--- config.mk ---
export PLATFORM = ihp-sg13g2
export DESIGN_NAME = dn_mem_bridge
export DESIGN_NICKNAME = d
export VERILOG_FILES = /design/src/rtl/dn_mem_bridge.sv
export SDC_FILE = /design/constraint.sdc
export NUM_CORES = 1
export LEC_CHECK = 0
export ABC_CLOCK_PERIOD_IN_PS = 2400
export BUFFER_PORTS_ARGS = -buffer_cell sg13g2_buf_2
export CORE_ASPECT_RATIO = 0.5
export CORE_UTILIZATION = 25
export CTS_BUF_LIST = sg13g2_buf_16
export DETAILED_ROUTE_END_ITERATION = 7
export PLACE_DENSITY = 0.43
export SLEW_MARGIN = 30
export SYNTH_ARGS = -nofsm -noshare
export SYNTH_HDL_FRONTEND = slang
export SYNTH_SLANG_ARGS = --single-unit
--- constraint.sdc ---
create_clock -name clk_sys -period 2.4 [get_ports clk_sys]
set_input_delay 0.24 -clock clk_sys [delete_from_list [all_inputs] [get_ports clk_sys]]
set_output_delay 0.24 -clock clk_sys [all_outputs]
set_load 0.02 [all_outputs]
--- src/rtl/dn_mem_bridge.sv ---
// Boot-loader download bridge: turns loader strobes into single-byte SDRAM requests
// through a small command FIFO, checksums traffic and hands the CPU its start address.
//
// state  | meaning
// S_IDLE | waiting for a queued command, or for a pending execute once the queue drains
// S_REQ  | one memory request outstanding; ack timer running
// S_EXEC | single pc_load cycle; checksum comparison latched into verify_err
module dn_mem_bridge #(
  parameter int                FIFO_DEPTH  = 4,
  parameter int                ADDR_W      = 22,
  parameter logic [ADDR_W-1:0] BASE_ADDR   = '0,
  parameter int                ACK_TIMEOUT = 255
) (
  input  logic              clk_sys,
  input  logic              reset_n,
  input  logic              dn_go,
  input  logic              dn_wr,
  input  logic              dn_rd,
  input  logic [15:0]       dn_addr,
  input  logic [7:0]        dn_data,
  input  logic              execute_enable,
  input  logic [15:0]       execute_addr,
  input  logic              sdram_ready,
  output logic              mem_req,
  output logic              mem_we,
  output logic [ADDR_W-1:0] mem_addr,
  output logic [7:0]        mem_wdata,
  input  logic              mem_ack,
  input  logic [7:0]        mem_rdata,
  output logic              cpu_hold,
  output logic              pc_load,
  output logic [15:0]       pc_value,
  output logic [15:0]       wr_sum,
  output logic [15:0]       rd_sum,
  output logic              verify_err,
  output logic              fault,
  output logic              busy
);

  localparam int PTR_W = $clog2(FIFO_DEPTH);
  localparam int TMR_W = $clog2(ACK_TIMEOUT + 1);
  localparam logic [PTR_W:0] PTR_ONE = (PTR_W + 1)'(1);
  localparam logic [TMR_W-1:0] TMR_ONE = TMR_W'(1);
  localparam logic [TMR_W-1:0] TMR_LOAD = TMR_W'(ACK_TIMEOUT - 1);

  typedef enum logic [1:0] {S_IDLE, S_REQ, S_EXEC} state_t;

  state_t state, state_nxt;

  logic dn_go_q, dn_wr_q, dn_rd_q, exec_q;
  logic go_rise, wr_edge, rd_edge, exec_edge;

  logic              push_q, push_we;
  logic [ADDR_W-1:0] push_addr;
  logic [7:0]        push_data;

  logic              fifo_we   [FIFO_DEPTH];
  logic [ADDR_W-1:0] fifo_addr [FIFO_DEPTH];
  logic [7:0]        fifo_data [FIFO_DEPTH];
  logic [PTR_W:0]    wr_ptr, rd_ptr;
  logic              fifo_empty, fifo_full, fifo_push, overflow;

  logic             pop, req_done, req_timeout, enter_exec;
  logic             exec_pend;
  logic [TMR_W-1:0] tmr;

  assign go_rise   = dn_go & ~dn_go_q;
  assign wr_edge   = dn_go & dn_wr & ~dn_wr_q;
  assign rd_edge   = dn_go & dn_rd & ~dn_rd_q;
  assign exec_edge = execute_enable & ~exec_q;

  always_ff @(posedge clk_sys or negedge reset_n) begin
    if (!reset_n) begin
      dn_go_q <= 1'b0;
      dn_wr_q <= 1'b0;
      dn_rd_q <= 1'b0;
      exec_q  <= 1'b0;
    end else begin
      dn_go_q <= dn_go;
      dn_wr_q <= dn_wr;
      dn_rd_q <= dn_rd;
      exec_q  <= execute_enable;
    end
  end

  // A write edge wins over a read edge in the same cycle; the read is lost.
  always_ff @(posedge clk_sys or negedge reset_n) begin
    if (!reset_n) begin
      push_q    <= 1'b0;
      push_we   <= 1'b0;
      push_addr <= '0;
      push_data <= '0;
    end else begin
      push_q <= wr_edge | rd_edge;
      if (wr_edge | rd_edge) begin
        push_we   <= wr_edge;
        push_addr <= BASE_ADDR + ADDR_W'(dn_addr);
        push_data <= dn_data;
      end
    end
  end

  assign fifo_empty = (wr_ptr == rd_ptr);
  assign fifo_full  = (wr_ptr[PTR_W] != rd_ptr[PTR_W]) &&
                      (wr_ptr[PTR_W-1:0] == rd_ptr[PTR_W-1:0]);
  assign fifo_push  = push_q & ~fifo_full;
  assign overflow   = push_q & fifo_full;

  always_ff @(posedge clk_sys) begin
    if (fifo_push) begin
      fifo_we[wr_ptr[PTR_W-1:0]]   <= push_we;
      fifo_addr[wr_ptr[PTR_W-1:0]] <= push_addr;
      fifo_data[wr_ptr[PTR_W-1:0]] <= push_data;
    end
  end

  always_ff @(posedge clk_sys or negedge reset_n) begin
    if (!reset_n) begin
      wr_ptr <= '0;
      rd_ptr <= '0;
    end else begin
      if (fifo_push) wr_ptr <= wr_ptr + PTR_ONE;
      if (pop)       rd_ptr <= rd_ptr + PTR_ONE;
    end
  end

  always_ff @(posedge clk_sys or negedge reset_n) begin
    if (!reset_n) state <= S_IDLE;
    else          state <= state_nxt;
  end

  // Execute waits for the staging register too, so a just-seen strobe is never overtaken.
  always_comb begin
    state_nxt   = state;
    pop         = 1'b0;
    req_done    = 1'b0;
    req_timeout = 1'b0;
    enter_exec  = 1'b0;
    case (state)
      S_IDLE: begin
        if (!fifo_empty && sdram_ready) begin
          pop       = 1'b1;
          state_nxt = S_REQ;
        end else if (exec_pend && fifo_empty && !push_q) begin
          enter_exec = 1'b1;
          state_nxt  = S_EXEC;
        end
      end
      S_REQ: begin
        if (mem_ack) begin
          req_done  = 1'b1;
          state_nxt = S_IDLE;
        end else if (tmr == '0) begin
          req_timeout = 1'b1;
          state_nxt   = S_IDLE;
        end
      end
      S_EXEC:  state_nxt = S_IDLE;
      default: state_nxt = S_IDLE;
    endcase
  end

  assign mem_req = (state == S_REQ);
  assign pc_load = (state == S_EXEC);
  assign busy    = !fifo_empty || (state != S_IDLE);

  always_ff @(posedge clk_sys or negedge reset_n) begin
    if (!reset_n) begin
      mem_we    <= 1'b0;
      mem_addr  <= '0;
      mem_wdata <= '0;
      tmr       <= '0;
    end else if (pop) begin
      mem_we    <= fifo_we[rd_ptr[PTR_W-1:0]];
      mem_addr  <= fifo_addr[rd_ptr[PTR_W-1:0]];
      mem_wdata <= fifo_data[rd_ptr[PTR_W-1:0]];
      tmr       <= TMR_LOAD;
    end else if (state == S_REQ && tmr != '0) begin
      tmr <= tmr - TMR_ONE;
    end
  end

  // Session start clears everything; a fault event in that same cycle still sticks.
  always_ff @(posedge clk_sys or negedge reset_n) begin
    if (!reset_n) begin
      wr_sum     <= '0;
      rd_sum     <= '0;
      verify_err <= 1'b0;
      fault      <= 1'b0;
    end else begin
      if (go_rise) begin
        wr_sum     <= '0;
        rd_sum     <= '0;
        verify_err <= 1'b0;
        fault      <= 1'b0;
      end else if (req_done) begin
        if (mem_we) wr_sum <= wr_sum + {8'h00, mem_wdata};
        else        rd_sum <= rd_sum + {8'h00, mem_rdata};
      end
      if (overflow || req_timeout || (wr_edge && rd_edge)) fault <= 1'b1;
      if (state == S_EXEC && wr_sum != rd_sum) verify_err <= 1'b1;
    end
  end

  always_ff @(posedge clk_sys or negedge reset_n) begin
    if (!reset_n) begin
      exec_pend <= 1'b0;
      pc_value  <= '0;
      cpu_hold  <= 1'b0;
    end else begin
      if (exec_edge) begin
        exec_pend <= 1'b1;
        pc_value  <= execute_addr;
      end else if (enter_exec) begin
        exec_pend <= 1'b0;
      end
      if (go_rise)                          cpu_hold <= 1'b1;
      else if (enter_exec)                  cpu_hold <= 1'b0;
      else if (!dn_go && !busy && !push_q)  cpu_hold <= 1'b0;
    end
  end

endmodule

Yosys cells after proc, flatten, opt, wreduce, memory -nomap -nowiden
Memories as Yosys holds them, arrays and structs flattened. A register that Yosys moved wholly into a read port is not among the register bits.
Cells that the tools add are included.
{"block": "op_classes", "addsub": 5, "eq_ne": 9, "mux": 33, "bitwise": 14, "n_reduce_logical": 33}
{"op": "16-bit 2-to-1 mux", "n": 6}
{"op": "16-bit by 8-bit adder with 16-bit output", "n": 2}
{"op": "1-bit 2-to-1 mux", "n": 20}
{"op": "8-bit 2-to-1 mux", "n": 2}
{"op": "16-bit inequality test", "n": 1}
{"op": "2-bit nonzero test", "n": 7}
{"op": "1-bit logical AND", "n": 9}
{"op": "1-bit bitwise AND", "n": 8}
{"op": "8-bit zero test", "n": 1}
{"op": "2-bit 2-to-1 mux", "n": 4}
{"op": "8-bit nonzero test", "n": 1}
{"op": "8-bit by 1-bit subtractor with 8-bit output, second input constant", "n": 1}
{"op": "1-bit zero test", "n": 7}
{"op": "3-bit by 1-bit adder with 3-bit output, second input constant", "n": 2}
{"op": "2-bit AND reduction", "n": 3}
{"op": "1-bit NOT", "n": 5}
{"op": "2-bit case mux with 2 select lines", "n": 1}
{"op": "3-bit == test", "n": 1}
{"op": "1-bit logical OR", "n": 3}
{"op": "3-bit by 1-bit inequality test with 1-bit output, second input constant", "n": 1}
{"op": "3-bit inequality test, second input constant", "n": 1}
{"op": "3-bit nonzero test", "n": 1}
{"op": "2-bit by 1-bit == test with 1-bit output, second input constant", "n": 1}
{"op": "2-bit == test", "n": 1}
{"op": "other kinds (5)", "n": 5}
{"block": "word_totals", "register_bits": 120, "ramBits": 100, "memories": 3}
{"memory": "fifo_addr", "depth": 4, "width": 16, "rd": 1, "rd_ports_with_merged_regs": 1, "wr": 1, "line_no": "58", "text": "logic [ADDR_W-1:0] fifo_addr [FIFO_DEPTH];"}
{"memory": "fifo_data", "depth": 4, "width": 8, "rd": 1, "rd_ports_with_merged_regs": 1, "wr": 1, "line_no": "59", "text": "logic [7:0] fifo_data [FIFO_DEPTH];"}
{"memory": "fifo_we", "depth": 4, "width": 1, "rd": 1, "rd_ports_with_merged_regs": 1, "wr": 1, "line_no": "57", "text": "logic fifo_we [FIFO_DEPTH];"}

Longest topological paths before layout
Gate-level depths: netlist (run 1).
{"block": "logic_depth", "depth_word": 9, "ltp_mapped": 9, "ltp_nobuf": 6}

Worst setup path after synthesis (run 1)
OpenSTA, ideal clock, no wires.
{"block": "synth_timing", "kind": "register -> register", "start": "register wr_sum[0]", "end": "register wr_sum[10]", "setup_ns": 0.122, "arrival_time_ns": 1.273, "required_ns": 2.278, "slack_ns": 1.005, "stages_incl_launch_ff": 8, "n_path_buf": 1, "path_cell_list": "dfrbpq_1 a21o_1 a221oi_1 o21ai_1 a221oi_1 buf_2 nor4_1 mux2_1"}
{"block": "synth_between", "elab_chain_len": 4}
{"item": "start: declaration", "line_no": "33", "text": "output logic [15:0] wr_sum,"}
{"item": "start signal: assignment", "line_no": "197", "text": "if (mem_we) wr_sum <= wr_sum + {8'h00, mem_wdata};"}
{"item": "16-bit by 8-bit adder with 16-bit output", "line_no": "197"}
{"item": "16-bit 2-to-1 mux", "line_no": "197"}
{"item": "16-bit 2-to-1 mux", "line_no": "196", "text": "end else if (req_done) begin"}
{"item": "16-bit 2-to-1 mux", "line_no": "191", "text": "if (go_rise) begin"}
Every way passes these cells. The select of a mux whose other input is x is not followed.
A chain may end at the register's enable or synchronous reset.

Worst setup path in the final report (run 1)
{"block": "layout_timing", "start": "register rd_ptr[0]", "end": "register mem_addr[7], read port of fifo_addr"}
{"block": "layout_between", "elab_chain_len": 5}
{"item": "start: declaration", "line_no": "60", "text": "logic [PTR_W:0] wr_ptr, rd_ptr;"}
{"item": "start signal: assignment", "line_no": "123", "text": "if (pop) rd_ptr <= rd_ptr + PTR_ONE;"}
{"item": "3-bit == test", "line_no": "103", "text": "assign fifo_empty = (wr_ptr == rd_ptr);"}
{"item": "1-bit zero test", "line_no": "141", "text": "if (!fifo_empty && sdram_ready) begin"}
{"item": "1-bit logical AND", "line_no": "141"}
{"item": "1-bit 2-to-1 mux", "line_no": "141"}
{"item": "1-bit 2-to-1 mux", "line_no": "139", "text": "case (state)"}
{"item": "end: declaration", "line_no": "26", "text": "output logic [ADDR_W-1:0] mem_addr,"}
Several ways; a longest one is shown, not always the timed one.

==> results of run 1 <==
==> synth_stat cells, types with 7 or more instances <==
| master | number |
|---|---|
| sg13g2_mux2_1 | 189 |
| sg13g2_and3_1 | 11 |
| sg13g2_buf_1 | 45 |
| sg13g2_nand2_1 | 29 |
| sg13g2_nand2b_1 | 7 |
| sg13g2_a21o_1 | 15 |
| sg13g2_inv_1 | 20 |
| sg13g2_and2_1 | 28 |
| sg13g2_nor4_1 | 11 |
| sg13g2_xor2_1 | 23 |
| sg13g2_o21ai_1 | 30 |
| sg13g2_a21oi_1 | 16 |
| sg13g2_mux4_1 | 25 |
| sg13g2_buf_2 | 26 |
| sg13g2_nand3_1 | 19 |
| sg13g2_nor3_1 | 14 |
| sg13g2_nor2_1 | 55 |
| sg13g2_dfrbpq_1 | 223 |
| sg13g2_nor2b_1 | 10 |
| sg13g2_xnor2_1 | 20 |
==> placed cells by master, fill, tap and decap left out, types with 5 or more instances in the layout <==
master           Yosys  final
sg13g2_buf_16        0     33
sg13g2_nor2_1       55     55
sg13g2_nand2b_1      7      7
sg13g2_xnor2_1      20     20
sg13g2_mux4_1       25     25
sg13g2_tiehi         1    100
sg13g2_inv_1        20     21
sg13g2_nand4_1       6      6
sg13g2_o21ai_1      30     30
sg13g2_mux2_1      189    189
sg13g2_nor4_1       11     11
sg13g2_a221oi_1      6      6
sg13g2_tielo         1      6
sg13g2_a21oi_1      16     16
sg13g2_a22oi_1       6      6
sg13g2_nor2b_1      10     10
sg13g2_or3_1         5      5
sg13g2_xor2_1       23     23
sg13g2_or2_1         6      6
sg13g2_buf_2        26    138
sg13g2_a21o_1       15     15
sg13g2_and2_1       28     28
sg13g2_nor3_1       14     14
sg13g2_nand2_1      29     29
sg13g2_and3_1       11     11
sg13g2_dfrbpq_1    223    223
sg13g2_buf_1        45     72
sg13g2_nand3_1      19     19
==> layout make-up <==
type                    instances  area [sq um]  area share (%)
clock buffers                  33          1500            6.57
clock inverters                 1          5.44          0.0239
inverters                      20           109           0.478
multi-input cells             541          7660            33.6
flip-flops and latches        223         10900            48.0
tie cells                     106           769            3.38
repair buffers                212          1810            7.96
==> state kept, by name, indices dropped and copies added (netlist names), 2 cells and up <==
signal / count
fifo_addr: 64
fifo_data: 32
fifo_we: 4
mem_addr: 16
mem_wdata: 8
pc_value: 16
push_addr: 16
push_data: 8
rd_ptr: 3
rd_sum: 16
state: 2
tmr: 8
wr_ptr: 3
wr_sum: 16
==> through the flow <==
stage	hold slack (ns)	total power, uW	instances	util, %
after detailed placement	0.291	11100	1102	28.1
after CTS	0.0437	14300	1136	30.1
after global routing	0.0352	14800	1136	30.1
after floorplan	0.268	10000	966	-
after global placement	0.280	11100	1102	28.1
final	0.0828	14100	1136	30.1
==> final timing paths <==
path,depth (start not counted),startpoint,endpoint,slack (ns)
min in group asynchronous,1,reset_n,pc_value[7]$_DFFE_PN0P_,0.30
setup reg to reg,5,rd_ptr[0]$_DFFE_PN0P_,mem_addr[7]$_DFFE_PN0P_,0.58
hold / removal,1,dn_rd,dn_rd_q$_DFF_PN0_,0.08
max in group asynchronous,4,reset_n,rd_sum[9]$_DFFE_PN0P_,1.40
setup / recovery,5,rd_ptr[0]$_DFFE_PN0P_,mem_addr[7]$_DFFE_PN0P_,0.58
hold reg to reg,1,rd_ptr[2]$_DFFE_PN0P_,rd_ptr[2]$_DFFE_PN0P_,0.29
==> power by group <==
part,switching [uW],total (uW),internal (uW)
combinational,1510,3430,1920
sequential,673,7580,6910
clock,1090,3090,2000
==> layer usage <==
| layer | GRT usage [%] | share of wire (%) | wire (um) |
|---|---|---|---|
| Metal5 | 0 | 0 | 0 |
| Metal4 | 0.0127 | 0.68 | 259 |
| Metal3 | 7.59 | 41 | 15700 |
| Metal2 | 12.7 | 58 | 22300 |
==> kinds of logic (layout without fill, tap and decap cells) <==
family | after synthesis | after routing | synth area share [%]
simple gates | 211 | 211 | 9.79
flops | 223 | 223 | 56.5
compound gates | 73 | 73 | 3.93
mux | 214 | 214 | 22.7
xor+xnor | 43 | 43 | 3.23
buf+inv | 96 | 266 | 3.85
other cells | 2 | 106 | 0.0750
==> flow_summary.ini, run 1 <==
[sta]
slew_headroom_pct = 74.3
fanout_violations = 0
fmaxAchievable_mhz = 548
finalCritPeriodShare_pct = 76.0
worst_pin_slew_ns = 0.645
final.min_clock_period_ns = 1.82
timing.final.ws_setup_ns = 0.577
skew_ns = 0.0117
timing_max_transition_violations_final = 0
timing.setup.tns_ns = 0
rsz_0062_raised_after_global_routing = false
setup_viol_count_final = 0
final_hold_viol_count = 0

[final_layout]
antenna_fix_cells = 0
syn2layout_area_growth_pct = 17.8
final.fill_count = 4897
nets = 1193
final_cell_area_sq_um = 22800
drive_above_1_share_pct = 15.3

[route]
wl_per_cell_um = 33.6
avgViaCountPerCell = 6.02
final_routed_wirelength_um = 38200
first_pass_iters = 4
detail_route.drc_violations = 0
postRouteAntennaNets = 0
routed-via-count = 6839
drt_iter0_drc = 259

[clock_network]
insertion_delay_ns = 0.26
cts.sink_count = 223
worst_setup_hold_path_clk_slew_ns = 0.03
post-cts-setup-buffers = 0
cts_tree = done
ctsRootBufferMaster = sg13g2_buf_16
ctsHtreeMaxLevel = 2
cts.hold.buffers_added = 0
ctsLongestPathBuffers = 3
post_cts_resized = 0
cts_buf_count = 33

[power]
irDropWorstVdd_mv = 4.53
total_power_per_unit_cell_area_nw_per_um2 = 619
cellLeakagePower_uw = 3.45

[floorplan]
rows = 51
die-width_um = 428
initial_core_util_pct = 25.5
vertical_extent_of_the_die_um = 232
tap_cells = 0
pin_count = 141
design.die.area_sq_um = 99300
core_region_area_sq_um = 75800

[placed_design]
port-buffer-count = 134
detailedPlace.worstSlack_ns = 0.586
gpl.final_weighted_congestion = 0.438
dp_hpwl_um = 29100
dpl-instance-area_sq_um = 21300

[yosys]
yosys-top-cells-area = sg13g2_dfrbpq_1 56%, sg13g2_mux2_1 18%, sg13g2_mux4_1 4.9%
post_synth_inst_count = 862
mappedNetlistArea_sq_um = 19300
postSynth.topFlopCell = sg13g2_dfrbpq_1
synth_largest_type_area_fraction_pct = 56.5
synth_sequential_area_ratio_pct = 56.5
synth.avg_cell_area_sq_um = 22.4
post-synth-top-area-cell = sg13g2_dfrbpq_1
yosys_warnings = 1
ys_seq_elements = 223
synth.lib_cells_used.distinct = 32

[worst_setup_path]
timing.critical_path.buf_inv = 3
required_ns = 2.53
crit_chain = buf_1, buf_1, buf_1, mux4_1, mux2_1
worstSetupEndpointType = register
critPathArrivalTime_ns = 1.95
timing.critical_path.slowest_stage_cell = sg13g2_buf_1
critPathLaunchType = register
cpMostUsedCell = sg13g2_buf_1
critical-path-max-stage-delay_ns = 0.39
path_max_fanout = 8
family_with_the_most_delay_on_the_worst_path = buffers and inverters
criticalPathCategory = register to register

[flow_run]
number_of_max_cap_violations = 0

[global_routing]
maximum_number_of_pins_on_one_net_before_global_route_repair = 9
grt_pass1_wl_um = 57400
antenna_violations_before_repair = 0
grt_overflow = 0
grt_util_all_layers_pct = 4.94
first_global_vias = 7429

[status]
outcome = finished, final reports clean

[min_path]
hold_class = input port to register
(Power assumes the default switching activity.)
==> run 2: changes to the inputs <==
--- a/config.mk
+++ b/config.mk
@@ -5,13 +5,13 @@
 export SDC_FILE = /design/constraint.sdc
 export NUM_CORES = 1
 export LEC_CHECK = 0
-export ABC_CLOCK_PERIOD_IN_PS = 2400
+export ABC_CLOCK_PERIOD_IN_PS = 1500
 export BUFFER_PORTS_ARGS = -buffer_cell sg13g2_buf_2
 export CORE_ASPECT_RATIO = 0.5
 export CORE_UTILIZATION = 25
 export CTS_BUF_LIST = sg13g2_buf_16
 export DETAILED_ROUTE_END_ITERATION = 7
-export PLACE_DENSITY = 0.43
+export PLACE_DENSITY = 0.45
 export SLEW_MARGIN = 30
 export SYNTH_ARGS = -nofsm -noshare
 export SYNTH_HDL_FRONTEND = slang
==> constraint.sdc (replaced) <==
create_clock -name clk_sys -period 1.5 [get_ports clk_sys]
set_input_delay 0.15 -clock clk_sys [delete_from_list [all_inputs] [get_ports clk_sys]]
set_output_delay 0.15 -clock clk_sys [all_outputs]
set_load 0.02 [all_outputs]
==> run 2 against run 1 <==
Compared with the run above:
- setup slack worse by 0.46 ns
- first-iteration DRC count grew 30%
- critical path type unchanged
- critical path depth grew 2
==> flow_summary.ini, run 2 (same netlist as run 1, synthesis figures left out) <==
[final_layout]
antenna_fix_cells = 0
final_cell_mix = 222 x sg13g2_dfrbpq_1, 189 x sg13g2_mux2_1, 153 x sg13g2_buf_2, 100 x sg13g2_tiehi, 84 x sg13g2_buf_1
syn2layout_area_growth_pct = 21.2
final_core_util_pct = 30.9
nets = 1240
final.fill_count = 4896
layout_commonest_cell = sg13g2_dfrbpq_1
drive_above_1_share_pct = 17.9
layoutNonFillerInstCount = 1183
flip_flop_count_of_the_largest_register_all_copies_and_words_added = 64
footprint_of_the_multi_input_gates_sq_um = 7700
area.sequential_sq_um = 10900

[sta]
final.min_clock_period_ns = 1.39
timing.final.ws_setup_ns = 0.114
final_hold_viol_count = 0
timing_max_transition_violations_final = 0
fanout_violations = 0
worst_pin_slew_ns = 0.429
timing.setup.tns_ns = 0
fmaxAchievable_mhz = 722
setup_viol_count_final = 0
finalCritPeriodShare_pct = 92.4
skew_ns = 0.00643
slew_headroom_pct = 82.9

[clock_network]
insertion_delay_ns = 0.26
worst_setup_hold_path_clk_slew_ns = 0.03
cts.sink_count = 223
cts_tree = done
ctsHtreeMaxLevel = 2
ctsLongestPathBuffers = 3
ctsRootBufferMaster = sg13g2_buf_16
cts_buf_count = 33

[floorplan]
core_region_area_sq_um = 75800
tap_cells = 0
design.die.area_sq_um = 99300
pin_count = 141
rows = 51
die-width_um = 428
initial_core_util_pct = 25.5
vertical_extent_of_the_die_um = 232

[worst_setup_path]
path_max_fanout = 5
required_ns = 1.64
worstSetupEndpointType = register
rr_startpoint = wr_sum[0]$_DFFE_PN0P_
timing.critical_path.from = wr_sum[0]$_DFFE_PN0P_
ff2ff_setup_slack_ns = 0.11
critPathArrivalTime_ns = 1.52
rr_endpoint = wr_sum[11]$_DFFE_PN0P_
criticalPathCategory = register to register
critPathLaunchType = register
worstRegToRegCells = 7

[min_path]
min-delay-start = dn_go
hold-path-cell-count = 1
hold_class = input port to register
holdPathEnd = dn_go_q$_DFF_PN0_

[placed_design]
port-buffer-count = 134
gpl.final_weighted_congestion = 0.439
dp_hpwl_um = 30000
detailedPlace.worstSlack_ns = 0.0285
dp_cells = 1136

[route]
metal3_length_um = 16100
wl_per_cell_um = 33.2
routed-via-count = 7075
metal4_wirelength_from_detailed_routing_um = 269
detail_route.drc_violations = 0
highest-signal-layer = Metal5
first_pass_iters = 4
drt_iter0_drc = 337
postRouteAntennaNets = 0
drt-metal2-wl_um = 22900
final_routed_wirelength_um = 39200
avgViaCountPerCell = 5.98

[global_routing]
maximum_number_of_pins_on_one_net_before_global_route_repair = 9
antenna_violations_before_repair = 0
first_global_vias = 7681
grt_pass1_wl_um = 58800
grt_util_all_layers_pct = 5.06
grt_overflow = 0

[power]
irDropWorstVdd_mv = 15.0
cellLeakagePower_uw = 3.42
post-layout-total-power_uw = 22900
total_power_per_unit_cell_area_nw_per_um2 = 977

[status]
outcome = finished, final reports clean

[flow_run]
number_of_max_cap_violations = 0
-- run 2: timing repair --
action,in CTS,in global routing
hold endpoints to repair,3,0
hold buffers,3,0
endpoints found under the setup margin,0,49
setup buffers,0,10
gates resized for setup,0,7
-- run 2: final cells by class --
| class | instances | area share [%] |
|---|---|---|
| Sequential cell | 223 | 46.6 |
| Multi-Input combinational cell | 541 | 32.8 |
| Timing Repair Buffer | 259 | 10.4 |
| Clock buffer | 33 | 6.39 |
| Tie cell | 106 | 3.28 |
| Inverter | 20 | 0.465 |
| Clock inverter | 1 | 0.0232 |
-- run 2: worst max-delay path by stage --
| stage | to | slack, ns | cells after the start |
|---|---|---|---|
| global route | rd_sum[10]$_DFFE_PN0P_ | -0.004 | 7 |
| global placement | fifo_addr[3][5]$_DFFE_PP_ | 0.01 | 6 |
| CTS | fifo_addr[3][0]$_DFFE_PP_ | 0.0004 | 6 |
| finish | wr_sum[11]$_DFFE_PN0P_ | 0.11 | 7 |
| floorplan | wr_sum[10]$_DFFE_PN0P_ | 0.11 | 7 |
| detailed placement | fifo_addr[3][7]$_DFFE_PP_ | 0.03 | 6 |
-- run 2: critical path, cell delays in order (launching register included) --
cell,delay [ns]
sg13g2_dfrbpq_1,0.19
sg13g2_a21o_1,0.12
sg13g2_a221oi_1,0.09
sg13g2_o21ai_1,0.23
sg13g2_a221oi_1,0.13
sg13g2_buf_2,0.14
sg13g2_nor3_1,0.17
sg13g2_mux2_1,0.19
-- run 2: metrics by stage --
step                area, sq um  hold slack, ns
floorplan                 20100           0.182
global placement          21800           0.249
detailed placement        21800           0.250
CTS                       23300         0.00928
global route              23400         0.00934
finish                    23400          0.0427
-- run 2: power by group --
part / total (uW) / internal, uW / switching [uW]
clock: 4960 / 3200 / 1750
sequential: 12000 / 11100 / 966
combinational: 5920 / 3300 / 2620
-- run 2: per-layer routing --
layer | vias up | track usage, %
Metal5 | - | 0
Metal4 | 2 | 0
Metal3 | 46 | 7.84
Metal2 | 3253 | 12.9
Metal1 | 3774 | -
==> run 3: changes to the inputs <==
==> config.mk (replaced) <==
export PLATFORM = ihp-sg13g2
export DESIGN_NAME = dn_mem_bridge
export DESIGN_NICKNAME = d
export VERILOG_FILES = /design/src/rtl/dn_mem_bridge.sv
export SDC_FILE = /design/constraint.sdc
export NUM_CORES = 1
export LEC_CHECK = 0
export ABC_CLOCK_PERIOD_IN_PS = 1650
export BUFFER_PORTS_ARGS = -buffer_cell sg13g2_buf_2
export CORE_ASPECT_RATIO = 0.5
export CORE_UTILIZATION = 25
export CTS_BUF_LIST = sg13g2_buf_16
export DETAILED_ROUTE_END_ITERATION = 7
export PLACE_DENSITY = 0.43
export SYNTH_ARGS = -nofsm -noshare
export SYNTH_HDL_FRONTEND = slang
export SYNTH_SLANG_ARGS = --single-unit
==> constraint.sdc (replaced) <==
create_clock -name clk_sys -period 1.65 [get_ports clk_sys]
set_input_delay 0.165 -clock clk_sys [delete_from_list [all_inputs] [get_ports clk_sys]]
set_output_delay 0.165 -clock clk_sys [all_outputs]
set_load 0.02 [all_outputs]
==> run 3 against run 2 <==
Compared with the run above:
- worst hold slack better by 0.017 ns
- utilization is 0.57 points lower
- highest routed layer unchanged
- non-clock buffer count is 26 lower
- wire length is 1.4% lower
- clock skew is 0.0020 ns lower
- register-to-register slack hardly changed
- power is 10% lower
- critical path depth is 3 lower
- critical path type unchanged
- first-iteration DRC count is 16% lower
- largest cell class unchanged
==> flow_summary.ini, run 3 (same netlist as run 1, synthesis figures left out) <==
[status]
outcome = finished, final reports clean

[power]
irDropWorstVdd_mv = 7.53
total_power_per_unit_cell_area_nw_per_um2 = 896
post-layout-total-power_uw = 20600
cellLeakagePower_uw = 3.45

[worst_setup_path]
crit_chain = buf_1, buf_1, mux4_1, mux2_1
critPathLaunchType = register
required_ns = 1.78
critPathArrivalTime_ns = 1.66
worstSetupEndpointType = register
cpMostUsedCell = sg13g2_buf_1
critical-path-max-stage-delay_ns = 0.46
path_max_fanout = 8
timing.critical_path.buf_inv = 2
criticalPathCategory = register to register
family_with_the_most_delay_on_the_worst_path = buffers and inverters
timing.critical_path.slowest_stage_cell = sg13g2_buf_1

[final_layout]
drive_above_1_share_pct = 16.4
flip_flop_count_of_the_largest_register_all_copies_and_words_added = 64
antenna_fix_cells = 0
nets = 1214
final_core_util_pct = 30.4
layout_commonest_cell = sg13g2_dfrbpq_1
final_cell_mix = 223 x sg13g2_dfrbpq_1, 189 x sg13g2_mux2_1, 152 x sg13g2_buf_2, 100 x sg13g2_tiehi, 74 x sg13g2_buf_1
final_cell_area_sq_um = 23000
syn2layout_area_growth_pct = 18.9

[placed_design]
port-buffer-count = 134
gpl.final_weighted_congestion = 0.439
dpl-instance-area_sq_um = 21400
dp_hpwl_um = 29500

[global_routing]
antenna_violations_before_repair = 0
grt_util_all_layers_pct = 5.03
grt_pass1_wl_um = 58400
grt_overflow = 0
maximum_number_of_pins_on_one_net_before_global_route_repair = 9
first_global_vias = 7635

[route]
drt_iter0_drc = 282
final_routed_wirelength_um = 38700
wl_per_cell_um = 33.5
detail_route.drc_violations = 0
postRouteAntennaNets = 0
routed-via-count = 6960
avgViaCountPerCell = 6.02
first_pass_iters = 4

[sta]
timing_max_transition_violations_final = 0
fmaxAchievable_mhz = 656
worst_hold_slack_ns = 0.0598
setup_viol_count_final = 0
final.min_clock_period_ns = 1.53
fanout_violations = 0
slew_headroom_pct = 80.7
rsz_0062_raised_after_global_routing = false
final_hold_viol_count = 0
finalCritPeriodShare_pct = 92.4
skew_ns = 0.00439
timing.setup.tns_ns = 0
worst_pin_slew_ns = 0.483

[clock_network]
cts_buf_count = 33
post_cts_resized = 0
cts_tree = done
cts.sink_count = 223
insertion_delay_ns = 0.25
worst_setup_hold_path_clk_slew_ns = 0.03
ctsRootBufferMaster = sg13g2_buf_16
ctsLongestPathBuffers = 3
ctsHtreeMaxLevel = 2

[flow_run]
number_of_max_cap_violations = 0

[floorplan]
tap_cells = 0
vertical_extent_of_the_die_um = 232
initial_core_util_pct = 25.5
die-width_um = 428
rows = 51
design.die.area_sq_um = 99300
pin_count = 141
core_region_area_sq_um = 75800

[min_path]
hold_class = input port to register
run 3: cell types whose count changed in the layout (fill, tap and decap cells not counted), moves of 3 or more:
| cell | previous run | this run |
|---|---|---|
| sg13g2_nor4_2 | 3 | 0 |
| sg13g2_buf_1 | 84 | 74 |
| sg13g2_buf_8 | 12 | 2 |
| sg13g2_nor4_1 | 8 | 11 |
| sg13g2_buf_4 | 7 | 2 |
run 3: metal layers:
| metal | vias up | share of wire (%) | GRT usage, % | wire length, um |
|---|---|---|---|---|
| Metal1 | 3717 | - | - | - |
| Metal2 | 3189 | 57 | 12.6 | 22100 |
| Metal3 | 52 | 42 | 7.97 | 16300 |
| Metal5 | - | 0.0026 | 0 | 1 |
| Metal4 | 2 | 0.73 | 0.0127 | 284 |
run 3: report_power, final:
part | switching [uW] | internal [uW] | total (uW)
clock network | 1600 | 2910 | 4510
logic | 2270 | 2860 | 5130
registers | 928 | 10000 | 11000
run 3: path summary, 6_finish.rpt:
check	cells after the start	end	slack, ns	startpoint
max	4	mem_wdata[5]$_DFFE_PN0P_	0.12	rd_ptr[0]$_DFFE_PN0P_
min	1	dn_go_q$_DFF_PN0_	0.06	dn_go
max reg2reg	4	mem_wdata[5]$_DFFE_PN0P_	0.12	rd_ptr[0]$_DFFE_PN0P_
min reg2reg	1	wr_ptr[2]$_DFFE_PN0P_	0.29	wr_ptr[2]$_DFFE_PN0P_
max in group asynchronous	3	wr_sum[9]$_DFFE_PN0P_	0.91	reset_n
min in group asynchronous	2	push_addr[1]$_DFFE_PN0P_	0.36	reset_n
run 3: timing repair:
| action | CTS | global route |
|---|---|---|
| hold buffers | 3 | 0 |
| setup buffers | 0 | 2 |
| hold endpoints to repair | 3 | 0 |
| setup endpoints to repair | 0 | 6 |
run 3: final cells by class:
type                    instances  area (sq um)
fillers                      4868         52800
flip-flops and latches        223         10900
multi-input cells             541          7660
repair buffers                233          2040
clock buffers                  33          1500
tie cells                     106           769
inverters                      20           109
clock inverters                 1          5.44
run 3: per-stage QoR:
step	std cells	worst slack [ns]
4_1_cts	1155	0.0835
6_report	1157	0.125
3_3_place_gp	1118	0.0929
5_1_grt	1157	0.00277
3_5_place_dp	1118	0.0820
2_1_floorplan	966	0.255
run 3: worst register-to-register path, stage by stage, from the launching register on:
cell	delay, ns
sg13g2_dfrbpq_1	0.18
sg13g2_buf_1	0.26
sg13g2_buf_1	0.46
sg13g2_mux4_1	0.38
sg13g2_mux2_1	0.13
